This design was run with modified .lib files in place of the original ASAP7 PDK's. Gate delays, capacitances and power were changed (see the excerpt below), so these are not the results of the original ASAP7. The PDK's .lef, .gds and wire RC files are unchanged.

===== config.mk =====
export PLATFORM = asap7
export DESIGN_NAME = rpc_cfg_init
export DESIGN_NICKNAME = d
export VERILOG_FILES = /design/src/rtl/rpc_cfg_init.sv
export SDC_FILE = /design/constraint.sdc
export NUM_CORES = 1
export LEC_CHECK = 0
export ABC_AREA = 1
export BUFFER_PORTS_ARGS = -buffer_cell BUFx2_ASAP7_75t_R
export CAP_MARGIN = 20
export CORE_ASPECT_RATIO = 1.1
export CORE_MARGIN = 1
export CORE_UTILIZATION = 34
export CORNER = TC
export CTS_BUF_LIST = BUFx8_ASAP7_75t_R
export DETAILED_ROUTE_END_ITERATION = 6
export GPL_TIMING_DRIVEN = 0
export PLACE_DENSITY_LB_ADDON = 0.08
export SYNTH_ARGS = -nofsm -noshare
export SYNTH_HDL_FRONTEND = slang
export SYNTH_SLANG_ARGS = --single-unit
export TC_NLDM_LIB_FILES = /design/modified/asap7sc7p5t_AO_RVT_TT_nldm_211120.lib /design/modified/asap7sc7p5t_INVBUF_RVT_TT_nldm_220122.lib /design/modified/asap7sc7p5t_OA_RVT_TT_nldm_211120.lib /design/modified/asap7sc7p5t_SIMPLE_RVT_TT_nldm_211120.lib /design/modified/asap7sc7p5t_SEQ_RVT_TT_nldm_220123.lib

===== constraint.sdc =====
# times in ps, capacitances in fF
create_clock -name clk_i -period 515 [get_ports clk_i]
set_clock_uncertainty 15 [all_clocks]
set_input_delay 128.75 -clock clk_i [delete_from_list [all_inputs] [get_ports clk_i]]
set_output_delay 128.75 -clock clk_i [all_outputs]
set_load 0.5 [all_outputs]

===== src/rtl/rpc_cfg_init.sv =====
// Boot-time register write sequencer in front of a regbus controller port; passes the
// external regbus through once done. Define RPC_CFG_INIT_READBACK_EN to read back each entry.
module rpc_cfg_init #(
    parameter int unsigned NUM_CFG = 4,
    parameter logic [48*((NUM_CFG > 0) ? NUM_CFG : 1)-1:0] CFG_ADDR = '0,
    parameter logic [32*((NUM_CFG > 0) ? NUM_CFG : 1)-1:0] CFG_DATA = '0
) (
    input  logic        clk_i,
    input  logic        rst_ni,
    input  logic [47:0] ext_addr_i,
    input  logic        ext_write_i,
    input  logic [31:0] ext_wdata_i,
    input  logic [3:0]  ext_wstrb_i,
    input  logic        ext_valid_i,
    output logic [31:0] ext_rdata_o,
    output logic        ext_ready_o,
    output logic        ext_error_o,
    output logic [47:0] reg_addr_o,
    output logic        reg_write_o,
    output logic [31:0] reg_wdata_o,
    output logic [3:0]  reg_wstrb_o,
    output logic        reg_valid_o,
    input  logic [31:0] reg_rdata_i,
    input  logic        reg_ready_i,
    input  logic        reg_error_i,
    input  logic        reinit_i,
    output logic        init_done_o,
    output logic        init_error_o
);

    localparam int unsigned IDX_W = (NUM_CFG > 1) ? $clog2(NUM_CFG) : 1;
    localparam logic [IDX_W-1:0] LAST_IDX = (NUM_CFG > 0) ? IDX_W'(NUM_CFG - 1) : '0;

    typedef enum logic [1:0] {
        S_IDLE  = 2'd0,
        S_WRITE = 2'd1,
`ifdef RPC_CFG_INIT_READBACK_EN
        S_READ  = 2'd2,
`endif
        S_DONE  = 2'd3
    } state_e;

    state_e           r_state;
    state_e           w_state_nxt;
    logic [IDX_W-1:0] r_idx;
    logic [IDX_W-1:0] w_idx_nxt;
    logic             r_reinit_pend;
    logic             w_reinit_pend_nxt;
    logic             r_init_error;
    logic             w_init_error_nxt;
    logic             w_advance;
    logic             w_reinit_req;
    logic [47:0]      w_entry_addr;
    logic [31:0]      w_entry_data;

    assign w_entry_addr = CFG_ADDR[48*int'(r_idx) +: 48];
    assign w_entry_data = CFG_DATA[32*int'(r_idx) +: 32];
    assign init_done_o  = (r_state == S_DONE);
    assign init_error_o = r_init_error;

    // NOTE: every output and next-state signal gets a default first so no path infers a latch.
    always_comb begin
        w_state_nxt       = r_state;
        w_idx_nxt         = r_idx;
        w_reinit_pend_nxt = r_reinit_pend;
        w_init_error_nxt  = r_init_error;
        w_advance         = 1'b0;
        w_reinit_req      = 1'b0;
        reg_addr_o        = '0;
        reg_write_o       = 1'b0;
        reg_wdata_o       = '0;
        reg_wstrb_o       = '0;
        reg_valid_o       = 1'b0;
        ext_rdata_o       = '0;
        ext_ready_o       = 1'b0;
        ext_error_o       = 1'b0;

        case (r_state)
            S_IDLE: begin
                w_idx_nxt   = '0;
                w_state_nxt = (NUM_CFG == 0) ? S_DONE : S_WRITE;
            end
            S_WRITE: begin
                reg_valid_o = 1'b1;
                reg_write_o = 1'b1;
                reg_wstrb_o = 4'hF;
                reg_addr_o  = w_entry_addr;
                reg_wdata_o = w_entry_data;
                if (reg_ready_i) begin
                    if (reg_error_i) w_init_error_nxt = 1'b1;
`ifdef RPC_CFG_INIT_READBACK_EN
                    w_state_nxt = S_READ;
`else
                    w_advance = 1'b1;
`endif
                end
            end
`ifdef RPC_CFG_INIT_READBACK_EN
            S_READ: begin
                reg_valid_o = 1'b1;
                reg_addr_o  = w_entry_addr;
                if (reg_ready_i) begin
                    if (reg_error_i || (reg_rdata_i != w_entry_data)) w_init_error_nxt = 1'b1;
                    w_advance = 1'b1;
                end
            end
`endif
            S_DONE: begin
                reg_addr_o   = ext_addr_i;
                reg_write_o  = ext_write_i;
                reg_wdata_o  = ext_wdata_i;
                reg_wstrb_o  = ext_wstrb_i;
                reg_valid_o  = ext_valid_i;
                ext_rdata_o  = reg_rdata_i;
                ext_ready_o  = reg_ready_i;
                ext_error_o  = reg_error_i;
                // A reinit seen mid-transfer waits until the external master drops valid.
                w_reinit_req = reinit_i || r_reinit_pend;
                if (w_reinit_req && !ext_valid_i) begin
                    w_state_nxt       = S_IDLE;
                    w_idx_nxt         = '0;
                    w_init_error_nxt  = 1'b0;
                    w_reinit_pend_nxt = 1'b0;
                end else if (w_reinit_req) begin
                    w_reinit_pend_nxt = 1'b1;
                end
            end
            default: w_state_nxt = S_IDLE;
        endcase

        if (w_advance) begin
            if (r_idx == LAST_IDX) begin
                w_state_nxt = S_DONE;
            end else begin
                w_idx_nxt   = r_idx + 1'b1;
                w_state_nxt = S_WRITE;
            end
        end
    end

    // NOTE: state registers use non-blocking assignments so every flop samples pre-edge values.
    always_ff @(posedge clk_i or negedge rst_ni) begin
        if (!rst_ni) begin
            r_state       <= S_IDLE;
            r_idx         <= '0;
            r_reinit_pend <= 1'b0;
            r_init_error  <= 1'b0;
        end else begin
            r_state       <= w_state_nxt;
            r_idx         <= w_idx_nxt;
            r_reinit_pend <= w_reinit_pend_nxt;
            r_init_error  <= w_init_error_nxt;
        end
    end

endmodule


===== asap7_excerpts/config.mk =====
# Some lines of asap7/config.mk
# The design's config.mk overrides what is set with ?=.
export DONT_USE_CELLS          = *x1p*_ASAP7* *xp*_ASAP7*
export DONT_USE_CELLS          += SDF* ICG*
export IO_PLACER_H             ?= M4
export IO_PLACER_V             ?= M5
export MIN_ROUTING_LAYER       ?= M2
export MIN_CLK_ROUTING_LAYER   ?= M4
export MAX_ROUTING_LAYER       ?= M7

===== asap7_excerpts/tech.lef =====
# Some lines of asap7/lef/asap7_tech_1x_201209.lef
LAYER M1
  TYPE ROUTING ;
  DIRECTION VERTICAL ;
  PITCH 0.036 ;
  WIDTH 0.018 ;
END M1
LAYER M2
  TYPE ROUTING ;
  DIRECTION HORIZONTAL ;
  WIDTH 0.018 ;
  PITCH 0.045 0.036 ;
END M2
LAYER M3
  TYPE ROUTING ;
  DIRECTION VERTICAL ;
  PITCH 0.036 ;
  WIDTH 0.018 ;
END M3
LAYER M4
  TYPE ROUTING ;
  DIRECTION HORIZONTAL ;
  PITCH 0.048 ;
  WIDTH 0.024 ;
END M4
LAYER M5
  TYPE ROUTING ;
  DIRECTION VERTICAL ;
  PITCH 0.048 ;
  WIDTH 0.024 ;
END M5
LAYER M6
  TYPE ROUTING ;
  DIRECTION HORIZONTAL ;
  PITCH 0.064 ;
  WIDTH 0.032 ;
END M6
LAYER M7
  TYPE ROUTING ;
  DIRECTION VERTICAL ;
  PITCH 0.064 ;
  WIDTH 0.032 ;
  TYPE ROUTING ;
  DIRECTION VERTICAL ;
END M7
# Some lines of asap7/lef/asap7sc7p5t_28_R_1x_220121a.lef
SITE asap7sc7p5t
  CLASS CORE ;
  SIZE 0.054 BY 0.270 ;
END asap7sc7p5t

===== asap7_excerpts/setRC.tcl =====
# Some lines of asap7/setRC.tcl
# Resistance in kohm and capacitance in fF, per um of wire. Final timing uses extracted values instead.
set_layer_rc -layer M2 -resistance 4.62311E-02 -capacitance 1.84542E-01
set_layer_rc -layer M3 -resistance 3.63251E-02 -capacitance 1.53955E-01
set_layer_rc -layer M4 -resistance 2.03083E-02 -capacitance 1.89434E-01
set_layer_rc -layer M5 -resistance 1.93005E-02 -capacitance 1.71593E-01
set_layer_rc -layer M6 -resistance 1.18619E-02 -capacitance 1.76146E-01
set_layer_rc -layer M7 -resistance 1.25311E-02 -capacitance 1.47030E-01
set_wire_rc -signal -resistance 3.23151E-02 -capacitance 1.73323E-01
set_wire_rc -clock -resistance 5.13971E-02 -capacitance 1.44549E-01

===== asap7_excerpts/modified/cells.lib =====
/* modified .lib: these are not the original PDK's values */
/* An excerpt, not the whole library; the values are the modified ones that the flow read. It holds,
   for a selection of cell families, the type with the most instances after synthesis of run 1. It
   also covers part of the worst setup path after synthesis of run 1. Some of that path's arcs have
   their delay table, with only the index points near the path's slews and loads. The other tables
   are samples, cut to their first index points. All files have the units and conditions of the
   first. Other cells, attributes and tables are omitted. */
/* /design/modified/asap7sc7p5t_AO_RVT_TT_nldm_211120.lib (modified) */
library (asap7sc7p5t_AO_RVT_TT_nldm_211120) {
  delay_model : table_lookup;
  capacitive_load_unit (1,ff);
  leakage_power_unit : "1pW";
  time_unit : "1ps";
  voltage_unit : "1V";
  nom_voltage : 0.7;
  lu_table_template (delay_template_7x7_x1) {
    variable_1 : input_net_transition;
    variable_2 : total_output_net_capacitance;
  }
  cell (AOI21x1_ASAP7_75t_R) {
    area : 0.11664;
    leakage_power () {
      value : 85.0625;
    }
    pin (Y) {
      direction : output;
      function : "(!A1 * !B) + (!A2 * !B)";
      max_capacitance : 23.04;
      timing () {
        related_pin : "A1";
        timing_sense : negative_unate;
        timing_type : combinational;
        cell_rise (delay_template_7x7_x1) {
          index_1 ("5, 10");
          index_2 ("0.36, 0.72");
          values ( \
            "6.00351, 7.12625", \
            "6.91989, 8.03197" \
          );
        }
      }
    }
    pin (A1) {
      direction : input;
      capacitance : 1.20152;
    }
    pin (A2) {
      direction : input;
      capacitance : 1.04035;
    }
    pin (B) {
      direction : input;
      capacitance : 1.22512;
    }
  }
}
/* /design/modified/asap7sc7p5t_INVBUF_RVT_TT_nldm_220122.lib (modified) */
library (asap7sc7p5t_INVBUF_RVT_TT_nldm_211120) {
  lu_table_template (delay_template_7x7_x1) {
    variable_1 : input_net_transition;
    variable_2 : total_output_net_capacitance;
  }
  power_lut_template (power_template_7x7_x1) {
    variable_1 : input_transition_time;
    variable_2 : total_output_net_capacitance;
  }
  cell (BUFx2_ASAP7_75t_R) {
    area : 0.0729;
    leakage_power () {
      value : 170.532;
    }
    pin (Y) {
      direction : output;
      function : "A";
      max_capacitance : 92.16;
      timing () {
        related_pin : "A";
        timing_sense : positive_unate;
        timing_type : combinational;
        cell_rise (delay_template_7x7_x1) {
          index_1 ("5, 10");
          index_2 ("1.44, 2.88, 5.76");
          values ( \
            "12.6829, 15.1661, 19.6407", \
            "14.0143, 16.4452, 21.0019" \
          );
        }
      }
      internal_power () {
        related_pin : "A";
        rise_power (power_template_7x7_x1) {
          index_1 ("5, 10, 20");
          index_2 ("1.44, 2.88");
          values ( \
            "0.220717, 0.231272", \
            "0.216088, 0.225767", \
            "0.206452, 0.212631" \
          );
        }
      }
    }
    pin (A) {
      direction : input;
      capacitance : 0.678534;
    }
  }
  cell (INVx1_ASAP7_75t_R) {
    area : 0.04374;
    leakage_power () {
      value : 59.8558;
    }
    pin (Y) {
      direction : output;
      function : "!A";
      max_capacitance : 46.08;
      timing () {
        related_pin : "A";
        timing_sense : negative_unate;
        timing_type : combinational;
        cell_rise (delay_template_7x7_x1) {
          index_1 ("5, 10");
          index_2 ("0.72, 1.44, 2.88");
          values ( \
            "4.69686, 6.69205, 10.5913", \
            "5.91556, 7.89881, 11.7728" \
          );
        }
      }
    }
    pin (A) {
      direction : input;
      capacitance : 0.880298;
    }
  }
}
/* /design/modified/asap7sc7p5t_OA_RVT_TT_nldm_211120.lib (modified) */
library (asap7sc7p5t_OA_RVT_TT_nldm_211120) {
  lu_table_template (delay_template_7x7_x1) {
    variable_1 : input_net_transition;
    variable_2 : total_output_net_capacitance;
  }
  cell (OA21x2_ASAP7_75t_R) {
    area : 0.10206;
    leakage_power () {
      value : 154.705;
    }
    pin (Y) {
      direction : output;
      function : "(A1 * B) + (A2 * B)";
      max_capacitance : 92.16;
      timing () {
        related_pin : "A2";
        timing_sense : positive_unate;
        timing_type : combinational;
        cell_fall (delay_template_7x7_x1) {
          index_1 ("5, 10, 20");
          index_2 ("1.44, 2.88");
          values ( \
            "21.6121, 24.7546", \
            "22.8526, 26.0053", \
            "25.7197, 28.8712" \
          );
        }
      }
    }
    pin (A1) {
      direction : input;
      capacitance : 0.73773;
    }
    pin (A2) {
      direction : input;
      capacitance : 0.777905;
    }
    pin (B) {
      direction : input;
      capacitance : 0.76163;
    }
  }
}
/* /design/modified/asap7sc7p5t_SIMPLE_RVT_TT_nldm_211120.lib (modified) */
library (asap7sc7p5t_SIMPLE_RVT_TT_nldm_211120) {
  lu_table_template (delay_template_7x7_x1) {
    variable_1 : input_net_transition;
    variable_2 : total_output_net_capacitance;
  }
  power_lut_template (power_template_7x7_x1) {
    variable_1 : input_transition_time;
    variable_2 : total_output_net_capacitance;
  }
  cell (AND3x2_ASAP7_75t_R) {
    area : 0.10206;
    leakage_power () {
      value : 225.441;
    }
    pin (Y) {
      direction : output;
      function : "(A * B * C)";
      max_capacitance : 92.16;
      timing () {
        related_pin : "A";
        timing_sense : positive_unate;
        timing_type : combinational;
        cell_rise (delay_template_7x7_x1) {
          index_1 ("5, 10, 20");
          index_2 ("1.44, 2.88");
          values ( \
            "18.8273, 21.7928", \
            "19.7558, 22.7938", \
            "21.7496, 24.6965" \
          );
        }
      }
      internal_power () {
        related_pin : "C";
        rise_power (power_template_7x7_x1) {
          index_1 ("5, 10, 20");
          index_2 ("1.44, 2.88, 5.76");
          values ( \
            "0.125877, 0.129913, 0.136151", \
            "0.12343, 0.12749, 0.133689", \
            "0.119666, 0.123745, 0.129556" \
          );
        }
      }
    }
    pin (A) {
      direction : input;
      capacitance : 0.667218;
    }
    pin (B) {
      direction : input;
      capacitance : 0.62241;
    }
    pin (C) {
      direction : input;
      capacitance : 0.660049;
    }
  }
  cell (NAND2x1_ASAP7_75t_R) {
    area : 0.08748;
    leakage_power () {
      value : 117.694;
    }
    pin (Y) {
      direction : output;
      function : "(!A) + (!B)";
      max_capacitance : 46.08;
      timing () {
        related_pin : "A";
        timing_sense : negative_unate;
        timing_type : combinational;
        cell_rise (delay_template_7x7_x1) {
          index_1 ("5, 10, 20");
          index_2 ("0.72, 1.44");
          values ( \
            "10.5846, 13.6081", \
            "12.3343, 15.4571", \
            "16.0657, 19.1296" \
          );
        }
      }
    }
    pin (A) {
      direction : input;
      capacitance : 1.12881;
    }
    pin (B) {
      direction : input;
      capacitance : 1.12898;
    }
  }
  cell (NOR2x1_ASAP7_75t_R) {
    area : 0.08748;
    leakage_power () {
      value : 56.6233;
    }
    pin (Y) {
      direction : output;
      function : "(!A * !B)";
      max_capacitance : 46.08;
      timing () {
        related_pin : "A";
        timing_sense : negative_unate;
        timing_type : combinational;
        cell_rise (delay_template_7x7_x1) {
          index_1 ("5, 10, 20");
          index_2 ("0.72, 1.44");
          values ( \
            "10.4457, 13.6034", \
            "12.138, 15.3206", \
            "14.8248, 18.3663" \
          );
        }
      }
    }
    pin (A) {
      direction : input;
      capacitance : 1.29175;
    }
    pin (B) {
      direction : input;
      capacitance : 1.31216;
    }
  }
  cell (TIEHIx1_ASAP7_75t_R) {
    area : 0.04374;
    leakage_power () {
      value : 0.701466;
    }
    pin (H) {
      direction : output;
      function : "1";
    }
  }
}
/* /design/modified/asap7sc7p5t_SEQ_RVT_TT_nldm_220123.lib (modified) */
library (asap7sc7p5t_SEQ_RVT_TT_nldm_220123) {
  lu_table_template (delay_template_7x7) {
    variable_1 : input_net_transition;
    variable_2 : total_output_net_capacitance;
  }
  power_lut_template (passive_power_template_7x1) {
    variable_1 : input_transition_time;
  }
  cell (DFFASRHQNx1_ASAP7_75t_R) {
    area : 0.37908;
    leakage_power () {
      value : 251.043;
    }
    pin (QN) {
      direction : output;
      function : "IQN";
      max_capacitance : 46.08;
      timing () {
        related_pin : "CLK";
        timing_sense : non_unate;
        timing_type : rising_edge;
        cell_rise (delay_template_7x7) {
          index_1 ("5, 10, 20");
          index_2 ("0.72, 1.44");
          values ( \
            "36.9259, 40.6603", \
            "38.1677, 41.9008", \
            "40.5836, 44.3292" \
          );
        }
      }
    }
    pin (CLK) {
      direction : input;
      capacitance : 0.657317;
      internal_power () {
        when : "(!D * !RESETN * !SETN * !QN)";
        rise_power (passive_power_template_7x1) {
          index_1 ("5, 10");
          values ( \
            "0.304396, 0.301083" \
          );
        }
      }
    }
    pin (D) {
      direction : input;
      capacitance : 0.797584;
    }
    pin (RESETN) {
      direction : input;
      capacitance : 1.0505;
    }
    pin (SETN) {
      direction : input;
      capacitance : 1.53282;
    }
    ff (IQN,IQNN) {
      clear : "!SETN";
      clocked_on : "CLK";
      next_state : "!D";
      preset : "!RESETN";
    }
  }
}

(results with the modified .lib)
### Cells and area after synthesis of run 1, for the excerpt's cell types

Instances and area:

| library cell | number | area (um^2) |
|---|---|---|
| AND3x2 | 60 | 6.124 |
| BUFx2 | 14 | 1.021 |
| INVx1 | 8 | 0.350 |
| DFFASRHQNx1 | 6 | 2.274 |
| OA21x2 | 6 | 0.612 |
| AOI21x1 | 5 | 0.583 |
| NAND2x1 | 1 | 0.087 |
| NOR2x1 | 1 | 0.087 |
| TIEHIx1 | 1 | 0.044 |
| other types (13) | 80 | 8.719 |
| all cells | 182 | 19.902 |

### Worst setup path after synthesis of run 1, arc by arc

Ideal clock, no wire load.

| launch | value |
|---|---|
| path type | input to output |
| arrival at the input port | 128.8 ps |

Arc by arc:

| library cell | pins | transitions | slew at the input (ps) | fanout | load (fF) | cell delay (ps) | output arrival (ps) |
|---|---|---|---|---|---|---|---|
| OA21x2 | A2 to Y | fall to fall | 0.0 | 1 | 0.50 | 18.3 | 147.1 |

| at the end point | value |
|---|---|
| data arrival time | 147.1 ps |
| data required time | 371.2 ps |
| setup slack | 224.2 ps |

(results with the modified .lib)
==> flow_summary.json, run 1 <==
{
  "io_pins": 245,
  "p_sw_w": 0.000152,
  "rsz0062_at_grt": "false",
  "ff2ff_setup_slack_ps": 362,
  "status": "completed",
  "crit_fanout": 2,
  "p_seq_frac": 0.082,
  "synth_common_cells": "AND3x2 (60), AND3x1 (54), BUFx2 (14)",
  "cp_slowest_cell": "OA21x2",
  "ctsHoldBuffers": 0,
  "syn_area_um2": 19.9,
  "initial_core_util": 0.351,
  "path_depth": 3,
  "drt_iter0_drc": 72,
  "hold_violations": 0,
  "setup_viol": 0,
  "p_leak_nw": 57.6,
  "regToRegStartpoint": "r_state[1]",
  "post-cts-setup-buffer-count": 0,
  "numCtsBuffers": 3,
  "critPathLaunch": "ext_valid_i",
  "die_height_um": 10.0,
  "grt_pass1_vias": 2715,
  "register_area_um2": 2.27,
  "cp_num_buf_inv": 2,
  "cts-root-buf": "BUFx8",
  "cts_resized": 0,
  "reg2reg_depth": 5,
  "num-nets-final": 559,
  "critPathRequiredTime_ps": 371,
  "post-synth-top-area-cell": "AND3x2",
  "p_per_area_nw_per_um2": 10200,
  "crit_path_end": "reg_valid_o",
  "cpMostUsedCell": "BUFx2",
  "synth.area.top_cells": "AND3x2 (31%), AND3x1 (24%), DFFASRHQNx1 (11%)",
  "hp-class": "reg2reg",
  "grt_max_degree": 11,
  "period_minus_slack_ps": 321,
  "crit_path_start_kind": "input pin",
  "cpLargestDelayFamily": "buffers and inverters",
  "share_comb_of_total_power": 0.839,
  "avgSynthCellArea_um2": 0.109,
  "tightestPinTransition_ps": 39.2,
  "dieArea_um2": 93.2,
  "p_int_w": 0.000257,
  "wl_m4_um": 170,
  "drt_drc_violations_left": 0,
  "n_fill_cell": 364,
  "whs_ps": 35.9,
  "finalSetupTns_ps": 0,
  "syn_inst": 182,
  "synthFlopType": "DFFASRHQNx1",
  "synth_warnings": 1,
  "drive_above_1_share": 0.806,
  "dp.cells": 489,
  "relSlewSlack": 0.878,
  "slowest_delay_ps": 21,
  "p_sw_frac": 0.372,
  "wl_m3_um": 361,
  "gp_congestion": 0.598,
  "firstDrtPassIters": 3,
  "clkPwrFrac": 0.078,
  "rows": 29,
  "clock_sinks": 6,
  "cts-htree-levels": 1,
  "n_antenna_cell": 0,
  "die-width_um": 9.29,
  "m2_length_um": 271,
  "ys_seq_elements": 6,
  "grt_pass1_wl_um": 1360,
  "cap_viol_max_count": 0,
  "fmax_ghz": 3.11,
  "grt_overflow": 0,
  "r2r-end": "init_error_o",
  "synthArstFlopShare": 1.00,
  "finalMaxSlewViolations": 0,
  "ir_drop_mv": 2.67,
  "crit_chain": "BUFx2, OA21x2, BUFx2",
  "multiInputGateArea_um2": 13.4,
  "track_usage": 0.114,
  "synth_top_area_frac": 0.308,
  "routed-via-count": 2855,
  "critPathCaptureType": "output port",
  "wl_per_cell_um": 1.87,
  "final_antenna_net_count": 0,
  "area_growth_pct": 102,
  "clk_latency_ps": 31,
  "period_share": 0.624,
  "via_per_inst": 5.80,
  "arrival_ps": 178,
  "synth_seq_area_share": 0.114,
  "wirelength_um": 918,
  "crit_type": "in2out",
  "clk_pin_slew_ps": 7,
  "core_um2": 56.7,
  "cts_tree": "done",
  "portBuffers": 244,
  "final_cell_count_no_fill": 492,
  "clock_path_buffers": 2,
  "synth.most_common_cell": "AND3x2",
  "hpwl_um": 826,
  "synth.distinct_cells": 22
}
[layout by cell type (no fill, tap or decap), types with 2 or more instances in the layout]
cell type    instances
INVx1                8
BUFx12f              8
BUFx3                3
BUFx2              258
TIEHIx1              6
AOI21x1              5
AND3x1              54
OA21x2               6
AND3x2              60
DFFASRHQNx1          6
AND2x2               5
AO21x1               2
BUFx8                3
[cell families (layout without fill, tap and decap cells)]
family	Yosys count	in the layout	share of synthesized area
and+or+nand+nor	123	123	0.593
DFF	6	6	0.114
AOI/OAI and AO/OA	15	15	0.0813
buffers and inverters	37	284	0.209
other	1	6	0.00220
[sequential cells by signal (all words and copies together) (netlist names)]
| register | flops |
|---|---|
| r_idx | 2 |
| r_state | 2 |
| init_error_o | 1 |
| r_reinit_pend | 1 |
[per-layer routing]
layer	track usage	part of all wire
M4	0.0745	0.19
M7	0	0
M3	0.209	0.39
M5	0.0672	0.12
M2	0.213	0.30
M6	0	0
[per-stage QoR]
stage / power [W] / utilization / instance area [um2] / setup WS (ps)
detailed placement: 0.000379 / 0.699 / 39.6 / 193
finish: 0.000409 / 0.708 / 40.1 / 194
global route: 0.000424 / 0.708 / 40.1 / 193
CTS: 0.000411 / 0.708 / 40.1 / 193
floorplan: 0.000242 / - / 20.1 / 224
global placement: 0.000378 / 0.699 / 39.6 / 194
[worst min path at each step]
stage | endpoint | slack (ps) | depth (start not counted) | startpoint
detailed placement | r_idx[1] | 36 | 1 | r_idx[1]
CTS | r_idx[1] | 36 | 1 | r_idx[1]
floorplan | r_idx[1] | 32 | 1 | r_idx[1]
global placement | r_idx[1] | 34 | 1 | r_idx[1]
global route | r_idx[1] | 38 | 1 | r_idx[1]
finish | r_idx[1] | 36 | 1 | r_idx[1]
[power groups by stage]
stage          clock network (W)  registers, W  logic (W)
3_5_place_dp                   0     0.0000339   0.000345
5_1_grt                0.0000328     0.0000343   0.000357
4_1_cts                0.0000322     0.0000337   0.000346
2_1_floorplan                  0     0.0000333   0.000209
3_3_place_gp                   0     0.0000336   0.000344
6_report               0.0000320     0.0000337   0.000343
[final cells by class]
type                            count  area share
Clock buffer                        3      0.0131
Multi-Input combinational cell    138       0.335
Buffer                             26      0.0879
Tie cell                            6     0.00654
Timing Repair Buffer              244       0.443
Tap cell                           58      0.0422
Sequential cell                     6      0.0567
Inverter                           11      0.0156
No activity file was read; power rests on OpenSTA's default activity.
==> inputs of run 2 (changes only) <==
- CORE_UTILIZATION: 34 -> 32
- clock period: 515 -> 315 ps (I/O delays scaled with it)
(results with the modified .lib)
==> run 2 against run 1 <==
  * Combinational power rose by 64%
  * Setup slack got worse by 150 ps
  * Non-clock buffer count did not move
  * Sequential share of layout area barely moved
  * Cell area rose by 0.15%
  * Hold slack got worse by 2.9 ps
  * Die area rose by 5.0%
  * Cell count rose by 0.41%
==> flow_summary.json, run 2 (synthesized netlist as in run 1, its figures left out) <==
{
  "status": "completed",
  "cts_tree": "done",
  "crit_chain": "BUFx12f, INVx8, BUFx12f, BUFx12f, AND3x2, BUFx2",
  "hp-class": "in2async",
  "track_usage": 0.109,
  "whs_ps": 33.0,
  "ctsHoldBuffers": 0,
  "critPathLaunch": "r_state[1]",
  "period_minus_slack_ps": 269,
  "finalMaxSlewViolations": 0,
  "rows": 30,
  "tightestPinTransition_ps": 38.8,
  "share_comb_of_total_power": 0.839,
  "numCtsBuffers": 3,
  "routed-via-count": 2867,
  "via_per_inst": 5.80,
  "clk_latency_ps": 31,
  "firstDrtPassIters": 3,
  "path_depth": 6,
  "io_pins": 245,
  "final_cell_mix": "BUFx2 (258), AND3x2 (60), AND3x1 (54)",
  "fmax_ghz": 3.72,
  "clk_pin_slew_ps": 8,
  "ir_drop_mv": 4.78,
  "area_growth_pct": 102,
  "post_dp_cell_area_um2": 39.7,
  "portBuffers": 244,
  "slowest_delay_ps": 49,
  "n_antenna_cell": 0,
  "initial_core_util": 0.330,
  "die_height_um": 10.3,
  "clkPwrFrac": 0.079,
  "grt_overflow": 0,
  "grt_pass1_wl_um": 1380,
  "cpMostUsedCell": "BUFx12f",
  "cpLargestDelayFamily": "buffers and inverters",
  "period_share": 0.853,
  "regToRegStartpoint": "r_state[1]",
  "largestRegisters": "r_idx: 2 flops, r_state: 2 flops",
  "setup_viol": 0,
  "critPathRequiredTime_ps": 221,
  "reg2reg_depth": 5,
  "post-cts-setup-buffer-count": 0,
  "crit_type": "reg2out",
  "drt_drc_violations_left": 0,
  "hpwl_um": 811,
  "relSlewSlack": 0.879,
  "final_cell_area_um2": 40.2,
  "finalSetupTns_ps": 0,
  "core_um2": 60.4,
  "p_per_area_nw_per_um2": 16700,
  "drt_iter0_drc": 57,
  "cts_resized": 0,
  "final_common_cell": "BUFx2",
  "num-nets-final": 559,
  "rsz0062_at_grt": "false",
  "grt_max_degree": 11,
  "cts-htree-levels": 1,
  "p_int_w": 0.000420,
  "gp_congestion": 0.611,
  "fin_util": 0.666,
  "drive_above_1_share": 0.806,
  "r2r-end": "init_error_o",
  "p_sw_w": 0.000250,
  "crit_fanout": 10,
  "final_antenna_net_count": 0,
  "cts-root-buf": "BUFx8",
  "crit_path_start_kind": "register",
  "cp_slowest_cell": "DFFASRHQNx1",
  "hold_violations": 0,
  "dp_slack_ps": 79.9,
  "clock_sinks": 6,
  "die-width_um": 9.52,
  "cap_viol_max_count": 0,
  "wirelength_um": 924,
  "p_sw_frac": 0.373,
  "p_leak_nw": 57.6,
  "dieArea_um2": 97.8,
  "cp_num_buf_inv": 5,
  "p_seq_frac": 0.082,
  "wl_per_cell_um": 1.87,
  "ff2ff_setup_slack_ps": 164,
  "grt_pass1_vias": 2742,
  "clock_path_buffers": 2,
  "fin_ws_ps": 46.1,
  "arrival_ps": 175,
  "critPathCaptureType": "output port"
}
## run 2: area by class of cell
class,count,area [um2]
Clock buffer,3,0.525
Buffer,26,3.53
Multi-Input combinational cell,138,13.4
Inverter,11,0.627
Timing Repair Buffer,244,17.8
Tie cell,6,0.262
Sequential cell,6,2.27
Tap cell,60,1.75
Fill cell,326,20.2
## run 2: through the flow
| step | instances | total power [W] |
|---|---|---|
| after floorplan | 187 | 0.000396 |
| after global placement | 491 | 0.000618 |
| after detailed placement | 491 | 0.000620 |
| after CTS | 494 | 0.000675 |
| after global routing | 494 | 0.000696 |
| final | 494 | 0.000671 |
## run 2: layer usage
layer | up-vias | part of all wire | track usage | wire length [um]
M7 | - | 0 | 0 | 0
M6 | 0 | 0 | 0 | 0
M5 | 0 | 0.12 | 0.0740 | 109
M4 | 125 | 0.19 | 0.0638 | 175
M3 | 317 | 0.40 | 0.198 | 369
M2 | 1288 | 0.29 | 0.206 | 269
M1 | 1137 | - | - | -
## run 2: how the worst max path moves through the flow
stage                     endpoint  slack, ps
floorplan            reg_addr_o[0]         99
global placement     reg_addr_o[9]         80
detailed placement   reg_addr_o[8]         80
CTS                 reg_addr_o[39]         47
global route        reg_addr_o[29]         41
finish               reg_addr_o[9]         46
## run 2: power groups by stage
stage / combinational [W] / clock [W] / sequential, W
after global routing: 0.000586 / 0.0000550 / 0.0000556
after CTS: 0.000566 / 0.0000539 / 0.0000550
final: 0.000562 / 0.0000533 / 0.0000550
after global placement: 0.000563 / 0 / 0.0000551
after detailed placement: 0.000564 / 0 / 0.0000554
after floorplan: 0.000341 / 0 / 0.0000544
==> inputs of run 3 (changes only) <==
- CORE_MARGIN: 1 -> 0.75
(results with the modified .lib)
==> run 3 against run 2 <==
  * Clock power down 2%
  * Cell count unchanged
  * Count of clock-buffer cells in the layout unchanged
  * Critical endpoint is now reg_wdata_o[14]
  * Highest routed layer unchanged
==> flow_summary.json, run 3 (synthesized netlist as in run 1, its figures left out) <==
{
  "clk_latency_ps": 30,
  "rsz0062_at_grt": "false",
  "final_common_cell": "BUFx2",
  "drt_drc_violations_left": 0,
  "relSlewSlack": 0.880,
  "drive_above_1_share": 0.806,
  "firstDrtPassIters": 3,
  "finalMaxSlewViolations": 0,
  "grt_overflow": 0,
  "cts_tree": "done",
  "routed-via-count": 2840,
  "critPathLaunch": "r_state[1]",
  "crit_chain": "BUFx12f, INVx8, BUFx12f, BUFx12f, AND3x2, BUFx2",
  "p_per_area_nw_per_um2": 16600,
  "rows": 30,
  "cts-root-buf": "BUFx8",
  "dieArea_um2": 88.1,
  "whs_ps": 32.8,
  "crit_fanout": 10,
  "clock_path_buffers": 2,
  "period_minus_slack_ps": 270,
  "clock_sinks": 6,
  "cts-htree-levels": 1,
  "slowest_delay_ps": 49,
  "numCtsBuffers": 3,
  "drt_iter0_drc": 26,
  "crit_path_start_kind": "register",
  "tightestPinTransition_ps": 38.5,
  "arrival_ps": 177,
  "n_fill_cell": 369,
  "cp_slowest_cell": "DFFASRHQNx1",
  "grt_pass1_wl_um": 1260,
  "hold_violations": 0,
  "initial_core_util": 0.327,
  "gp_congestion": 0.585,
  "hp-class": "in2async",
  "regToRegStartpoint": "r_state[1]",
  "cap_viol_max_count": 0,
  "post-cts-setup-buffer-count": 0,
  "p_leak_nw": 57.6,
  "final_cell_mix": "BUFx2 (258), AND3x2 (60), AND3x1 (54)",
  "via_per_inst": 5.75,
  "die_height_um": 9.77,
  "cp_num_buf_inv": 5,
  "cpLargestDelayFamily": "buffers and inverters",
  "crit_type": "reg2out",
  "io_pins": 245,
  "ctsHoldBuffers": 0,
  "critPathRequiredTime_ps": 221,
  "n_antenna_cell": 0,
  "wirelength_um": 852,
  "die-width_um": 9.02,
  "period_share": 0.858,
  "setup_viol": 0,
  "largestRegisters": "r_idx: 2 flops, r_state: 2 flops",
  "hpwl_um": 751,
  "critPathCaptureType": "output port",
  "grt_pass1_vias": 2704,
  "cpMostUsedCell": "BUFx12f",
  "fmax_ghz": 3.70,
  "status": "completed",
  "core_um2": 60.8,
  "grt_max_degree": 11,
  "portBuffers": 244,
  "cts_resized": 0,
  "ir_drop_mv": 4.59,
  "finalSetupTns_ps": 0,
  "clk_pin_slew_ps": 7,
  "final_antenna_net_count": 0,
  "area_growth_pct": 102,
  "track_usage": 0.110,
  "num-nets-final": 559,
  "wl_per_cell_um": 1.72
}
[run 3: worst register-to-register path, delay by kind of cell (launching register included)]
kind / cells / stage delay, ps
compound gates: 1 / 17
buf+inv: 2 / 27
flops: 1 / 48
simple gates: 2 / 32
[run 3: final cells by class]
cell class / count / area [um2] / area share
timing repair buffer: 244 / 17.8 / 0.443
multi-input combinational: 138 / 13.4 / 0.334
buffer: 26 / 3.53 / 0.0878
tie: 6 / 0.262 / 0.00653
tap: 60 / 1.75 / 0.0435
clock buffer: 3 / 0.525 / 0.0131
sequential: 6 / 2.27 / 0.0566
inverter: 11 / 0.627 / 0.0156
[run 3: final timing paths]
| path | to | slack [ps] | cells past startpoint |
|---|---|---|---|
| min in group clk_i | r_idx[1] | 35 | 1 |
| max in group asynchronous | init_error_o | 242 | 1 |
| hold reg to reg | r_idx[1] | 35 | 1 |
| setup reg to reg | init_error_o | 165 | 5 |
| setup / recovery | reg_wdata_o[14] | 45 | 6 |
| hold / removal | r_idx[0] | 33 | 1 |
[run 3: power breakdown]
| part | internal (W) | switching [W] | leakage, nW |
|---|---|---|---|
| clock | 0.0000409 | 0.0000114 | 0.895 |
| combinational | 0.000336 | 0.000223 | 55.7 |
| sequential | 0.0000430 | 0.0000121 | 0.959 |
| total | 0.000420 | 0.000246 | 57.6 |
[run 3: stage by stage]
stage | std cells | util | total power [W] | cell area (um2) | worst slack (ps)
global route | 494 | 0.661 | 0.000692 | 40.2 | 39.6
floorplan | 187 | - | 0.000396 | 20.1 | 98.9
finish | 494 | 0.661 | 0.000666 | 40.2 | 44.6
global placement | 491 | 0.652 | 0.000615 | 39.7 | 80.4
CTS | 494 | 0.661 | 0.000670 | 40.2 | 46.9
detailed placement | 491 | 0.652 | 0.000616 | 39.7 | 79.3
[run 3: layer usage]
layer  share of wire  global-route usage  wire, um
M2              0.29               0.211       248
M3              0.40               0.202       339
M4              0.18              0.0596       156
M5              0.13              0.0737       107
M6                 0                   0         0
M7                 0                   0         0
